`src/rtl/seven_seg_scan_decoder.sv`:
```
// Loopback checker for a multiplexed active-low seven-segment bus: reconstructs
// the hex value shown on each digit and flags blank, unknown and ghosting samples.
module seven_seg_scan_decoder #(
    parameter int unsigned NUM_DIGITS    = 4,
    parameter int unsigned STABLE_CYCLES = 4
) (
    input  logic                    clk,
    input  logic                    rst,
    input  logic [7:0]              seg_val,
    input  logic [NUM_DIGITS-1:0]   an,
    input  logic                    err_clr,
    output logic [4*NUM_DIGITS-1:0] digits,
    output logic [NUM_DIGITS-1:0]   digit_valid,
    output logic                    upd,
    output logic [((NUM_DIGITS > 1) ? $clog2(NUM_DIGITS) : 1)-1:0] upd_idx,
    output logic                    err_pattern,
    output logic                    err_ghost
);

    localparam int unsigned IW = (NUM_DIGITS > 1) ? $clog2(NUM_DIGITS) : 1;
    localparam int unsigned CW = $clog2(STABLE_CYCLES + 1);
    localparam logic [6:0]  BLANK = 7'h7F;

    typedef enum logic [1:0] {IDLE, TRACK, HELD} state_t;

    state_t                state;
    logic [CW-1:0]         cnt;
    logic [NUM_DIGITS-1:0] s_an, p_an;
    logic [6:0]            s_seg, p_seg;

    logic [NUM_DIGITS-1:0] lows_c;
    logic                  is_sel_c, is_ghost_c, same_c, start_c, cont_c, capture_c;
    logic [IW-1:0]         sel_idx_c;
    logic [CW-1:0]         nxt_cnt_c;
    logic [4:0]            dec_c;
    logic                  unused_c;

    assign unused_c = seg_val[7];

    // Team segment encoding; returns {recognised, value}.
    function automatic logic [4:0] decode(input logic [6:0] p);
        case (p)
            7'h40: decode = 5'h10;
            7'h79: decode = 5'h11;
            7'h24: decode = 5'h12;
            7'h30: decode = 5'h13;
            7'h19: decode = 5'h14;
            7'h12: decode = 5'h15;
            7'h02: decode = 5'h16;
            7'h78: decode = 5'h17;
            7'h00: decode = 5'h18;
            7'h18: decode = 5'h19;
            7'h08: decode = 5'h1A;
            7'h03: decode = 5'h1B;
            7'h46: decode = 5'h1C;
            7'h21: decode = 5'h1D;
            7'h06: decode = 5'h1E;
            7'h0E: decode = 5'h1F;
            default: decode = 5'h00;
        endcase
    endfunction

    // Classify the registered sample and work out the dwell counter update.
    always_comb begin
        lows_c     = ~s_an;
        is_sel_c   = (lows_c != '0) && ((lows_c & (lows_c - NUM_DIGITS'(1))) == '0);
        is_ghost_c = (lows_c != '0) && !is_sel_c;
        sel_idx_c  = '0;
        for (int unsigned i = 0; i < NUM_DIGITS; i++) begin
            if (lows_c[i]) sel_idx_c = IW'(i);
        end
        same_c    = (s_an == p_an) && (s_seg == p_seg);
        start_c   = is_sel_c && ((state == IDLE) || !same_c);
        cont_c    = is_sel_c && (state == TRACK) && same_c;
        nxt_cnt_c = start_c ? CW'(1) : (cnt + CW'(1));
        capture_c = (start_c || cont_c) && (nxt_cnt_c == CW'(STABLE_CYCLES));
        dec_c     = decode(s_seg);
    end

    always_ff @(posedge clk or posedge rst) begin
        if (rst) begin
            state       <= IDLE;
            cnt         <= '0;
            s_an        <= '1;
            p_an        <= '1;
            s_seg       <= '1;
            p_seg       <= '1;
            digits      <= '0;
            digit_valid <= '0;
            upd         <= 1'b0;
            upd_idx     <= '0;
            err_pattern <= 1'b0;
            err_ghost   <= 1'b0;
        end else begin
            s_an        <= an;
            s_seg       <= seg_val[6:0];
            p_an        <= s_an;
            p_seg       <= s_seg;
            upd         <= 1'b0;
            err_ghost   <= is_ghost_c | (err_ghost & ~err_clr);
            err_pattern <= err_pattern & ~err_clr;

            if (!is_sel_c) begin
                state <= IDLE;
                cnt   <= '0;
            end else if (capture_c) begin
                state   <= HELD;
                cnt     <= nxt_cnt_c;
                upd     <= 1'b1;
                upd_idx <= sel_idx_c;
                for (int unsigned i = 0; i < NUM_DIGITS; i++) begin
                    if (IW'(i) == sel_idx_c) begin
                        if (dec_c[4]) digits[4*i +: 4] <= dec_c[3:0];
                        digit_valid[i] <= dec_c[4];
                    end
                end
                // New error outranks a simultaneous clear.
                if (!dec_c[4] && (s_seg != BLANK)) err_pattern <= 1'b1;
            end else if (start_c || cont_c) begin
                state <= TRACK;
                cnt   <= nxt_cnt_c;
            end
        end
    end

endmodule

```
`config.mk`:
```
export PLATFORM = ihp-sg13g2
export DESIGN_NAME = seven_seg_scan_decoder
export DESIGN_NICKNAME = d
export VERILOG_FILES = /design/src/rtl/seven_seg_scan_decoder.sv
export SDC_FILE = /design/constraint.sdc
export NUM_CORES = 1
export LEC_CHECK = 0
export BUFFER_PORTS_ARGS = -buffer_cell sg13g2_buf_2
export CAP_MARGIN = 5
export CORE_UTILIZATION = 56
export DETAILED_ROUTE_END_ITERATION = 8
export PLACE_DENSITY = 0.79
export SETUP_SLACK_MARGIN = 0.2
export SLEW_MARGIN = 30
export SYNTH_ARGS = -nofsm -noshare
export SYNTH_HDL_FRONTEND = slang
export SYNTH_SLANG_ARGS = --single-unit
```
`constraint.sdc`:
```
create_clock -name clk -period 1.78 [get_ports clk]
set_input_delay 0.089 -clock clk [delete_from_list [all_inputs] [get_ports clk]]
set_output_delay 0.089 -clock clk [all_outputs]
set_load 0.02 [all_outputs]
```
==> results of run 1 <==
==> stage by stage <==
stage | utilization, % | worst slack, ns | std cells | hold WS (ns) | area (um2)
finish | 68.4 | 0.283 | 318 | 0.163 | 5280
global route | 68.4 | 0.161 | 318 | 0.142 | 5280
CTS | 67.3 | 0.217 | 311 | 0.00488 | 5190
detailed placement | 63.0 | 0.229 | 287 | 0.197 | 4860
global placement | 63.0 | 0.253 | 287 | 0.197 | 4860
floorplan | - | 0.382 | 233 | 0.140 | 4460
==> worst paths after layout <==
| path | startpoint | to | slack [ns] | cells past startpoint |
|---|---|---|---|---|
| setup / recovery | s_seg[1] | digits[5] | 0.28 | 6 |
| hold / removal | rst | cnt[0] | 0.16 | 2 |
| setup reg to reg | s_seg[1] | digits[5] | 0.28 | 6 |
| hold reg to reg | s_seg[5] | p_seg[5] | 0.26 | 0 |
| max in group asynchronous | rst | digits[5] | 1.12 | 4 |
| min in group clk | s_seg[5] | p_seg[5] | 0.26 | 0 |
==> registers in the layout, indices dropped and copies added, names as in the netlist, 2 cells and up <==
| register | count |
|---|---|
| p_seg | 7 |
| p_an | 4 |
| cnt | 3 |
| state | 2 |
| digit_valid | 4 |
| s_seg | 7 |
| s_an | 4 |
| upd_idx | 2 |
| digits | 16 |
==> critical path, stage by stage (launching register included) <==
cell and delay, ns:
dfrbpq_2 0.23, xnor2_1 0.12, nand4_1 0.17, nor3_2 0.19, nand4_1 0.27, a21oi_2 0.21
mux2_1 0.20
==> placed cells by master (no fill, tap or decap), types with 6 or more instances in the layout <==
master	n
xnor2_1	12
a21oi_1	10
nand2b_1	6
buf_1	28
mux2_1	14
inv_1	27
nor2_1	6
dlygate4sd3_1	12
buf_4	9
dfrbpq_1	46
o21ai_1	20
or2_1	7
dfrbpq_2	6
buf_2	39
nand2_1	16
nand4_1	14
==> per-layer routing <==
| metal | GRT usage [%] | wire length (um) | vias up | share of wire (%) |
|---|---|---|---|---|
| Metal2 | 15.7 | 3680 | 819 | 54 |
| Metal1 | - | - | 1008 | - |
| Metal4 | 0 | 56 | 0 | 0.82 |
| Metal3 | 10.4 | 3130 | 17 | 46 |
| Metal5 | 0 | 0 | - | 0 |
==> final cells by class <==
type | count | area [um2] | area share (%)
sequential | 52 | 2560 | 48.4
multi-input combinational | 151 | 1690 | 32.1
clock buffer | 9 | 131 | 2.47
clock inverter | 4 | 21.8 | 0.412
inverter | 23 | 125 | 2.37
timing repair buffer | 79 | 753 | 14.3
==> repair_timing <==
| item | 4_1_cts | 5_1_grt |
|---|---|---|
| gates resized for setup | 0 | 9 |
| setup buffers | 0 | 6 |
| endpoints found under the hold margin | 11 | 1 |
| hold buffers | 11 | 1 |
| endpoints found under the setup margin | 0 | 18 |
==> power by group through the flow <==
stage	combinational (W)	clock (W)	sequential, W
final	0.000136	0.000424	0.00161
after global routing	0.000151	0.000481	0.00161
after detailed placement	0.000116	0	0.00162
after global placement	0.000114	0	0.00162
after floorplan	0.0000858	0	0.00162
after CTS	0.000131	0.000439	0.00160
==> cells by family (layout without fill, tap and decap cells) <==
group	Yosys count	in the layout	synth area share [%]
DFF	52	52	57.2
muxes	14	14	5.70
AOI/OAI and AO/OA	41	41	9.24
buffers and inverters	30	115	5.17
xor gates and xnor gates	15	15	4.89
and+or+nand+nor	81	81	17.8
==> out/results.env, run 1 <==
YS_FF_LATCH=52
P_SW_SHARE_PCT=14.9
CRITICAL_PATH_RT_NS=1.89
DETAIL_ROUTE.FIRST_PASS.ITERATIONS=4
CLK_LATENCY_NS=0.23
VIAS_PER_CELL=5.80
SYNTH_TOP_AREA_SHARE_PCT=57.2
TIMING_WORST_SLEW_PIN_VALUE_NS=0.256
SYNTH_TOP_CELLS_BY_COUNT='52 x dfrbpq_1, 23 x inv_1, 20 x o21ai_1, 16 x nand2_1'
RSZ0062_AT_GRT='yes'
ROUTABILITYCONGESTION=0.473
PLACEMENT_ROWS=23
IOPINCOUNT=40
DIE_HEIGHT_UM=124
SYNTH.YOSYS.SEQ_AREA_SHARE_PCT=57.2
SETUP.WORST_PATH.END_CLASS='register'
AREA.GROWTH.SYNTH_TO_FINAL_PCT=18.6
MAX_CAP_VIOLATION_COUNT=0
DP_HPWL_UM=5050
GRT_PASS1_VIAS=1951
CELL_COUNT_AFTER_SYNTHESIS=233
POWER_DENSITY_mW_PER_MM2=410
PORT-BUFFER-COUNT=38
GRT_REMAINING_OVERFLOW=0
ROUTED_WL_UM=6870
PWR-SHARE-COMB_PCT=6.3
CTS_BUFFER_DEPTH=2
DRV_FANOUT=0
PIN_COUNT_OF_THE_BIGGEST_NET_ENTERING_GLOBAL_ROUTING=9
PROPORTION_OF_LAYOUT_CELLS_WITH_A_DRIVE_SUFFIX_ABOVE_1_PCT=20.1
OUTCOME='completed'
N_ANTENNA_CELL=0
SWITCHINGPOWER_W=0.000322
SYNTH_TOP_CELL_BY_AREA='dfrbpq_1'
SYNTH_CELL_TYPES=31
WORST-ENDPOINT-ARRIVAL_NS=1.61
PWR-SHARE-CLK_PCT=19.6
DETAIL_ROUTE.DRC_VIOLATIONS=0
TOTALPOWERFINAL_W=0.00217
SYNTH_TOP_FLOP_CELL='dfrbpq_1'
LEAKAGEPOWER_nW=182
PLACEABLECOREAREA_MM2=0.00772
FINALCRITPERIODSHARE_PCT=84.1
ROUTE.DETAILED.WL_PER_INST_UM=21.6
FINALHOLDVIOLATIONS=0
NETS=331
TIMING.CRITICAL_PATH.FANOUT_MAX=7
SYNTH_NETS=248
NETLIST_AREA_MM2=0.00446
CLK_PIN_SLEW_NS=0.05
LARGEST_CELLS_BY_AREA_AFTER_SYNTHESIS='dfrbpq_1 57%, mux2_1 5.7%, o21ai_1 4.1%'
SETUP.WORST_PATH.CLASS='reg2reg'
MAXIMUM_VDD_IR_DROP_uV=4780
FINAL.FILL_COUNT=370
GRT_USE_TOTAL_PCT=6.34
FINAL_MIN_PERIOD_NS=1.50
INITIALDRTVIOLATIONCOUNT=67
INTERNAL-POWER_W=0.00184
NUMBER_OF_ANTENNA_VIOLATIONS_AT_THE_FIRST_CHECK_IN_GLOBAL_ROUTING=0
ROOT_CELL_OF_THE_CLOCK_TREE='buf_4'
FINAL.SETUP_SKEW_NS=0.00380
SYNTHMOSTINSTANTIATEDCELL='dfrbpq_1'
TRITONCTS='built'
MAXSLEWHEADROOM_PCT=89.8
SEQUENTIALPOWERSHARE_PCT=74.2
ROUTED-VIA-COUNT=1844
SYNTH_AREA_PER_CELL_UM2=19.1
CP-START-KIND='register'
H-TREE-DEPTH=3
FINAL.SETUP.TNS_NS=0
INITIAL_CORE_UTILIZATION_PCT=57.7
WORSTHOLDPATHTYPE='in2async'
CTS.SINK_COUNT=52
NUM_TAP_CELLS=0
CTS_MADE_BUFFERS=9
FINAL_MAX_SLEW_VIOL_COUNT=0
SETUP_VIOLATIONS=0
DESIGN.DIE.AREA_MM2=0.0154
YOSYSWARNINGS=1
FLOORPLAN.DIE.WIDTH_UM=124
DRTANTENNAVIOLNETS=0
GRT_FIRST_PASS_WIRELENGTH_UM=11200
MAX_FREQ_GHz=0.668
No activity file was read; power rests on OpenSTA's default activity.
==> run 2, diff against run 1 <==
==> constraint.sdc (replaced) <==
create_clock -name clk -period 1.56 [get_ports clk]
set_input_delay 0.078 -clock clk [delete_from_list [all_inputs] [get_ports clk]]
set_output_delay 0.078 -clock clk [all_outputs]
set_load 0.02 [all_outputs]
==> out/results.env, run 2 (synthesis results as in run 1) <==
OUTCOME='completed'
SETUP.WORST_PATH.CLASS='reg2reg'
CRITICAL_PATH.CELL_CHAIN='xnor2_1 -> nand4_1 -> nor3_2 -> buf_2 -> nand4_1 -> a21oi_2 -> mux2_1'
MOSTFREQUENTLAYOUTCELL='buf_2'
CRITICAL_PATH_RT_NS=1.68
DRTANTENNAVIOLNETS=0
AREA.GROWTH.SYNTH_TO_FINAL_PCT=25.8
PIN_COUNT_OF_THE_BIGGEST_NET_ENTERING_GLOBAL_ROUTING=9
GRT_FIRST_PASS_WIRELENGTH_UM=11700
MAXIMUM_VDD_IR_DROP_uV=4830
CLK_LATENCY_NS=0.24
GRT_USE_METAL3_PCT=10.3
FINAL.FILL_COUNT=334
INITIAL_CORE_UTILIZATION_PCT=57.7
PRECTSSETUPSLACK_NS=0.0611
VIAS_PER_CELL=5.72
CRITICAL_PATH_BUF_INV_COUNT=1
ROUTE.DETAILED.WL_PER_INST_UM=21.1
PLACEABLECOREAREA_MM2=0.00772
PATH_COMMON_CELL='nand4_1'
SETUP.WORST_PATH.END_CLASS='register'
ROUTED-VIA-COUNT=1996
N_ANTENNA_CELL=0
GRT_USE_METAL2_PCT=17.4
SETUP_VIOLATIONS=0
CLK_PIN_SLEW_NS=0.05
NETS=362
CTS_MADE_BUFFERS=9
CP-START-KIND='register'
REGMOSTFLOPS='digits'
FINAL_CELL_MIX='55 x buf_2, 44 x dfrbpq_1, 39 x buf_1'
WORSTHOLDPATHTYPE='in2async'
FINAL_MIN_PERIOD_NS=1.34
CRIT_PATH_TOP_DELAY_CELL='dfrbpq_2'
FINAL_WS_SETUP_NS=0.223
DETAIL_ROUTE.FIRST_PASS.ITERATIONS=4
DP_HPWL_UM=5260
FINALCRITPERIODSHARE_PCT=85.7
SLOWEST_DELAY_NS=0.23
BIGGESTREGSBYFLOPS='digits x16, p_seg x7, s_seg x7'
FINAL_MAX_SLEW_VIOL_COUNT=0
POWER_DENSITY_mW_PER_MM2=447
H-TREE-DEPTH=3
INITIALDRTVIOLATIONCOUNT=102
FLOORPLAN.DIE.WIDTH_UM=124
IOPINCOUNT=40
RSZ0062_AT_GRT='yes'
FINAL.SETUP.TNS_NS=0
DIE_HEIGHT_UM=124
FINAL.SETUP_SKEW_NS=0.00766
CTS.SINK_COUNT=52
GRT_BUSIEST_LAYER='Metal2'
SEQCELLAREA_MM2=0.00256
FINALHOLDVIOLATIONS=0
DESIGN.DIE.AREA_MM2=0.0154
TIMING_WORST_SLEW_PIN_VALUE_NS=0.221
MAXSLEWHEADROOM_PCT=91.2
MAX_FREQ_GHz=0.748
NUMBER_OF_ANTENNA_VIOLATIONS_AT_THE_FIRST_CHECK_IN_GLOBAL_ROUTING=0
CRITICAL-PATH-TOP-DELAY-FAMILY='simple AND/OR/NAND/NOR gates'
DRV_FANOUT=0
TIMING.CRITICAL_PATH.FANOUT_MAX=7
ROUTED_WL_UM=7370
GRT_USE_TOTAL_PCT=6.71
PLACEMENT_ROWS=23
GRT_USE_METAL4_PCT=0
PROPORTION_OF_LAYOUT_CELLS_WITH_A_DRIVE_SUFFIX_ABOVE_1_PCT=26.1
LARGEST_REG_FLOPS=16
CTS_BUFFER_DEPTH=2
NUM_TAP_CELLS=0
DETAIL_ROUTE.DRC_VIOLATIONS=0
ROOT_CELL_OF_THE_CLOCK_TREE='buf_4'
PORT-BUFFER-COUNT=38
GRT_PASS1_VIAS=1960
GRT_REMAINING_OVERFLOW=0
MAX_CAP_VIOLATION_COUNT=0
WORST-ENDPOINT-ARRIVAL_NS=1.45
MULTI_INPUT_COMB_AREA_MM2=0.00171
ROUTABILITYCONGESTION=0.473
TRITONCTS='built'
LEAKAGEPOWER_nW=171
==> run 2: changes by cell type in the layout (fill, tap and decap cells not counted), sizes merged <==
cell / before / now
buf: 76 / 107
==> run 2: power by group <==
group | internal [W] | switching (W)
Sequential | 0.00181 | 0.0000162
Clock | 0.000220 | 0.000272
Combinational | 0.0000870 | 0.0000941
Total | 0.00212 | 0.000382
==> run 2: final timing paths <==
path	startpoint	end	slack (ns)	depth (start not counted)
max	s_seg[0]	digits[8]	0.22	7
min	rst	p_an[1]	0.07	2
max reg2reg	s_seg[0]	digits[8]	0.22	7
min reg2reg	s_an[1]	p_an[1]	0.22	0
max in group asynchronous	rst	p_seg[6]	1.00	4
min in group clk	s_an[1]	p_an[1]	0.22	0
==> run 2: timing repair <==
action	CTS	global route
pin swaps	13	22
gates resized for setup	13	16
hold endpoints to repair	12	0
setup buffers	14	17
endpoints found under the setup margin	21	23
hold buffers	12	0
==> run 2: final cells by class <==
type / instances / area share (%)
clock inverter: 4 / 0.388
inverter: 23 / 2.23
multi-input combinational: 151 / 30.6
clock buffer: 9 / 2.33
timing repair buffer: 110 / 18.8
sequential: 52 / 45.7
==> run 2: worst register-to-register path, delay by kind of cell, from the launching register on <==
| family | cells | stage delay [ns] |
|---|---|---|
| simple gates | 3 | 0.43 |
| flops | 1 | 0.23 |
| mux | 1 | 0.19 |
| compound gates | 1 | 0.15 |
| buf+inv | 1 | 0.12 |
| xor+xnor | 1 | 0.11 |
==> run 2: through the flow <==
step           cell area [um2]  util [%]  power, W  cells  hold WS (ns)
2_1_floorplan             4460         -   0.00195    233         0.129
6_report                  5610      72.6   0.00250    349        0.0658
3_3_place_gp              4920      63.7   0.00198    293         0.186
5_1_grt                   5610      72.6   0.00258    349        0.0484
4_1_cts                   5390      69.8   0.00250    332        0.0612
3_5_place_dp              4920      63.7   0.00199    293         0.186
==> run 2: layer usage <==
| metal | vias to the layer above | wire (um) |
|---|---|---|
| Metal1 | 1069 | - |
| Metal2 | 872 | 3960 |
| Metal3 | 55 | 3120 |
| Metal4 | 0 | 290 |
| Metal5 | - | 0 |
==> run 3, diff against run 2 <==
--- a/config.mk
+++ b/config.mk
@@ -7,10 +7,12 @@
 export LEC_CHECK = 0
 export BUFFER_PORTS_ARGS = -buffer_cell sg13g2_buf_2
 export CAP_MARGIN = 5
-export CORE_UTILIZATION = 56
+export CORE_UTILIZATION = 44
+export CTS_CLUSTER_DIAMETER = 80
 export DETAILED_ROUTE_END_ITERATION = 8
-export PLACE_DENSITY = 0.79
+export PLACE_DENSITY = 0.64
 export SETUP_SLACK_MARGIN = 0.2
+export SKIP_LAST_GASP = 1
 export SLEW_MARGIN = 30
 export SYNTH_ARGS = -nofsm -noshare
 export SYNTH_HDL_FRONTEND = slang
==> out/results.env, run 3 (synthesis results as in run 1) <==
INITIALDRTVIOLATIONCOUNT=112
VIAS_PER_CELL=5.68
SEQUENTIALPOWERSHARE_PCT=73.0
TRITONCTS='built'
DIE_HEIGHT_UM=136
DRV_FANOUT=0
ROUTED_WL_UM=7300
DETAIL_ROUTE.FIRST_PASS.ITERATIONS=4
CRIT_PATH_TOP_DELAY_CELL='dfrbpq_1'
MAXIMUM_VDD_IR_DROP_uV=4630
DESIGN.DIE.AREA_MM2=0.0184
CRITICAL_PATH_RT_NS=1.68
PLACEABLECOREAREA_MM2=0.00986
FINAL.SETUP.TNS_NS=0
FINALCRITPERIODSHARE_PCT=85.8
GRT_PASS1_VIAS=2083
NUM_TAP_CELLS=0
RSZ0062_AT_GRT='yes'
FLOORPLAN.DIE.WIDTH_UM=136
CTS_MADE_BUFFERS=9
REGMOSTFLOPS='digits'
NETS=356
OUTCOME='completed'
PROPORTION_OF_LAYOUT_CELLS_WITH_A_DRIVE_SUFFIX_ABOVE_1_PCT=24.2
WORST-ENDPOINT-ARRIVAL_NS=1.46
INITIAL_CORE_UTILIZATION_PCT=45.2
LEAKAGEPOWER_nW=300
GRT_BUSIEST_LAYER='Metal2'
P_SW_SHARE_PCT=15.3
FINAL_CELL_MIX='54 x buf_2, 46 x dfrbpq_1, 37 x buf_1'
CTS_BUFFER_DEPTH=2
FINAL_MAX_SLEW_VIOL_COUNT=0
WORSTHOLDPATHTYPE='in2async'
DP_HPWL_UM=5540
MOSTFREQUENTLAYOUTCELL='buf_2'
NUMBER_OF_ANTENNA_VIOLATIONS_AT_THE_FIRST_CHECK_IN_GLOBAL_ROUTING=0
IOPINCOUNT=40
FINALHOLDVIOLATIONS=0
MAX_FREQ_GHz=0.747
TOTALPOWERFINAL_W=0.00250
CLK_LATENCY_NS=0.24
GRT_REMAINING_OVERFLOW=0
AREA.GROWTH.SYNTH_TO_FINAL_PCT=23.7
SLOWEST_DELAY_NS=0.19
BIGGESTREGSBYFLOPS='digits x16, p_seg x7, s_seg x7'
SWITCHINGPOWER_W=0.000383
MAX_CAP_VIOLATION_COUNT=0
SETUP.WORST_PATH.END_CLASS='register'
ROUTED-VIA-COUNT=1948
ROUTABILITYCONGESTION=0.471
PLACEMENT_ROWS=26
DRTANTENNAVIOLNETS=0
PIN_COUNT_OF_THE_BIGGEST_NET_ENTERING_GLOBAL_ROUTING=9
TIMING.CRITICAL_PATH.FANOUT_MAX=4
CLK_PIN_SLEW_NS=0.05
FINALCOREUTILIZATION_PCT=55.9
TIMING_WORST_SLEW_PIN_VALUE_NS=0.234
CP-START-KIND='register'
CTS.SINK_COUNT=52
PATH_COMMON_CELL='nand4_1'
SETUP_VIOLATIONS=0
FINAL_MIN_PERIOD_NS=1.34
DETAIL_ROUTE.DRC_VIOLATIONS=0
PWR-SHARE-CLK_PCT=19.8
GRT_USE_METAL2_PCT=13.5
PORT-BUFFER-COUNT=38
FINAL.SETUP_SKEW_NS=0.00688
MAXSLEWHEADROOM_PCT=90.7
ROOT_CELL_OF_THE_CLOCK_TREE='buf_4'
CRITICAL_PATH.CELL_CHAIN='xnor2_1 -> nand4_1 -> nor3_2 -> buf_2 -> nand4_1 -> a21oi_2 -> mux2_1'
GRT_USE_METAL3_PCT=9.72
H-TREE-DEPTH=3
POWER_DENSITY_mW_PER_MM2=453
GRT_USE_METAL4_PCT=0
SETUP.WORST_PATH.CLASS='reg2reg'
ROUTE.DETAILED.WL_PER_INST_UM=21.3
LARGEST_REG_FLOPS=16
INTERNAL-POWER_W=0.00212
GRT_FIRST_PASS_WIRELENGTH_UM=11900
PWR-SHARE-COMB_PCT=7.2
GRT_USE_TOTAL_PCT=5.71
FINAL.FILL_COUNT=549
N_ANTENNA_CELL=0
-- run 3: changes by cell type in the layout (fill, tap and decap cells not counted), sizes merged --
cell,previous run,this run
buf,107,101
-- run 3: layout make-up --
type	count	area, um2	share of cell area, %
flip-flops and latches	52	2560	46.4
multi-input cells	151	1710	31.0
repair buffers	104	969	17.6
clock buffers	9	131	2.37
inverters	23	125	2.27
clock inverters	4	21.8	0.395
-- run 3: layer usage --
metal | up-vias | wire [um]
Metal1 | 1056 | -
Metal2 | 867 | 3820
Metal3 | 22 | 3370
Metal4 | 3 | 101
Metal5 | - | 7
-- run 3: what timing repair did --
action / in CTS / in global routing
setup endpoints to repair: 15 / 21
resized for setup: 10 / 14
pin swaps: 15 / 16
hold buffers: 12 / 0
endpoints found under the hold margin: 12 / 0
setup buffers: 9 / 8
-- run 3: final timing paths --
| path | start | end | slack, ns | cells after the start |
|---|---|---|---|---|
| worst max-delay path | p_an[2] | digits[12] | 0.22 | 7 |
| worst min-delay path | rst | cnt[1] | 0.16 | 2 |
| worst max register to register | p_an[2] | digits[12] | 0.22 | 7 |
| worst min register to register | s_seg[1] | p_seg[1] | 0.23 | 0 |
| max in group asynchronous | rst | p_seg[5] | 0.96 | 4 |
| min in group clk | s_seg[1] | p_seg[1] | 0.23 | 0 |
-- run 3: worst max-delay path, delay by kind of cell, from the launching register on --
kind | cells | cell delay (ns)
AND/OR/NAND/NOR | 3 | 0.44
flip-flops | 1 | 0.19
multiplexers | 1 | 0.19
AO/OA/AOI/OAI | 1 | 0.16
XOR/XNOR | 1 | 0.12
buffers and inverters | 1 | 0.12
-- run 3: through the flow --
step | cell area [um2] | hold slack, ns | cells | setup slack [ns]
after floorplan | 4460 | 0.129 | 233 | 0.203
after global placement | 4970 | 0.186 | 301 | 0.118
after detailed placement | 4970 | 0.187 | 301 | 0.0651
after CTS | 5410 | 0.144 | 335 | 0.186
after global routing | 5510 | 0.148 | 343 | 0.0968
final | 5510 | 0.155 | 343 | 0.222
-- run 3: power by group through the flow --
stage                     sequential (W)  clock [W]  combinational [W]
after floorplan                  0.00185          0          0.0000979
after global placement           0.00184          0           0.000146
after detailed placement         0.00184          0           0.000148
after CTS                        0.00182   0.000517           0.000171
after global routing             0.00182   0.000567           0.000200
final                            0.00183   0.000495           0.000179
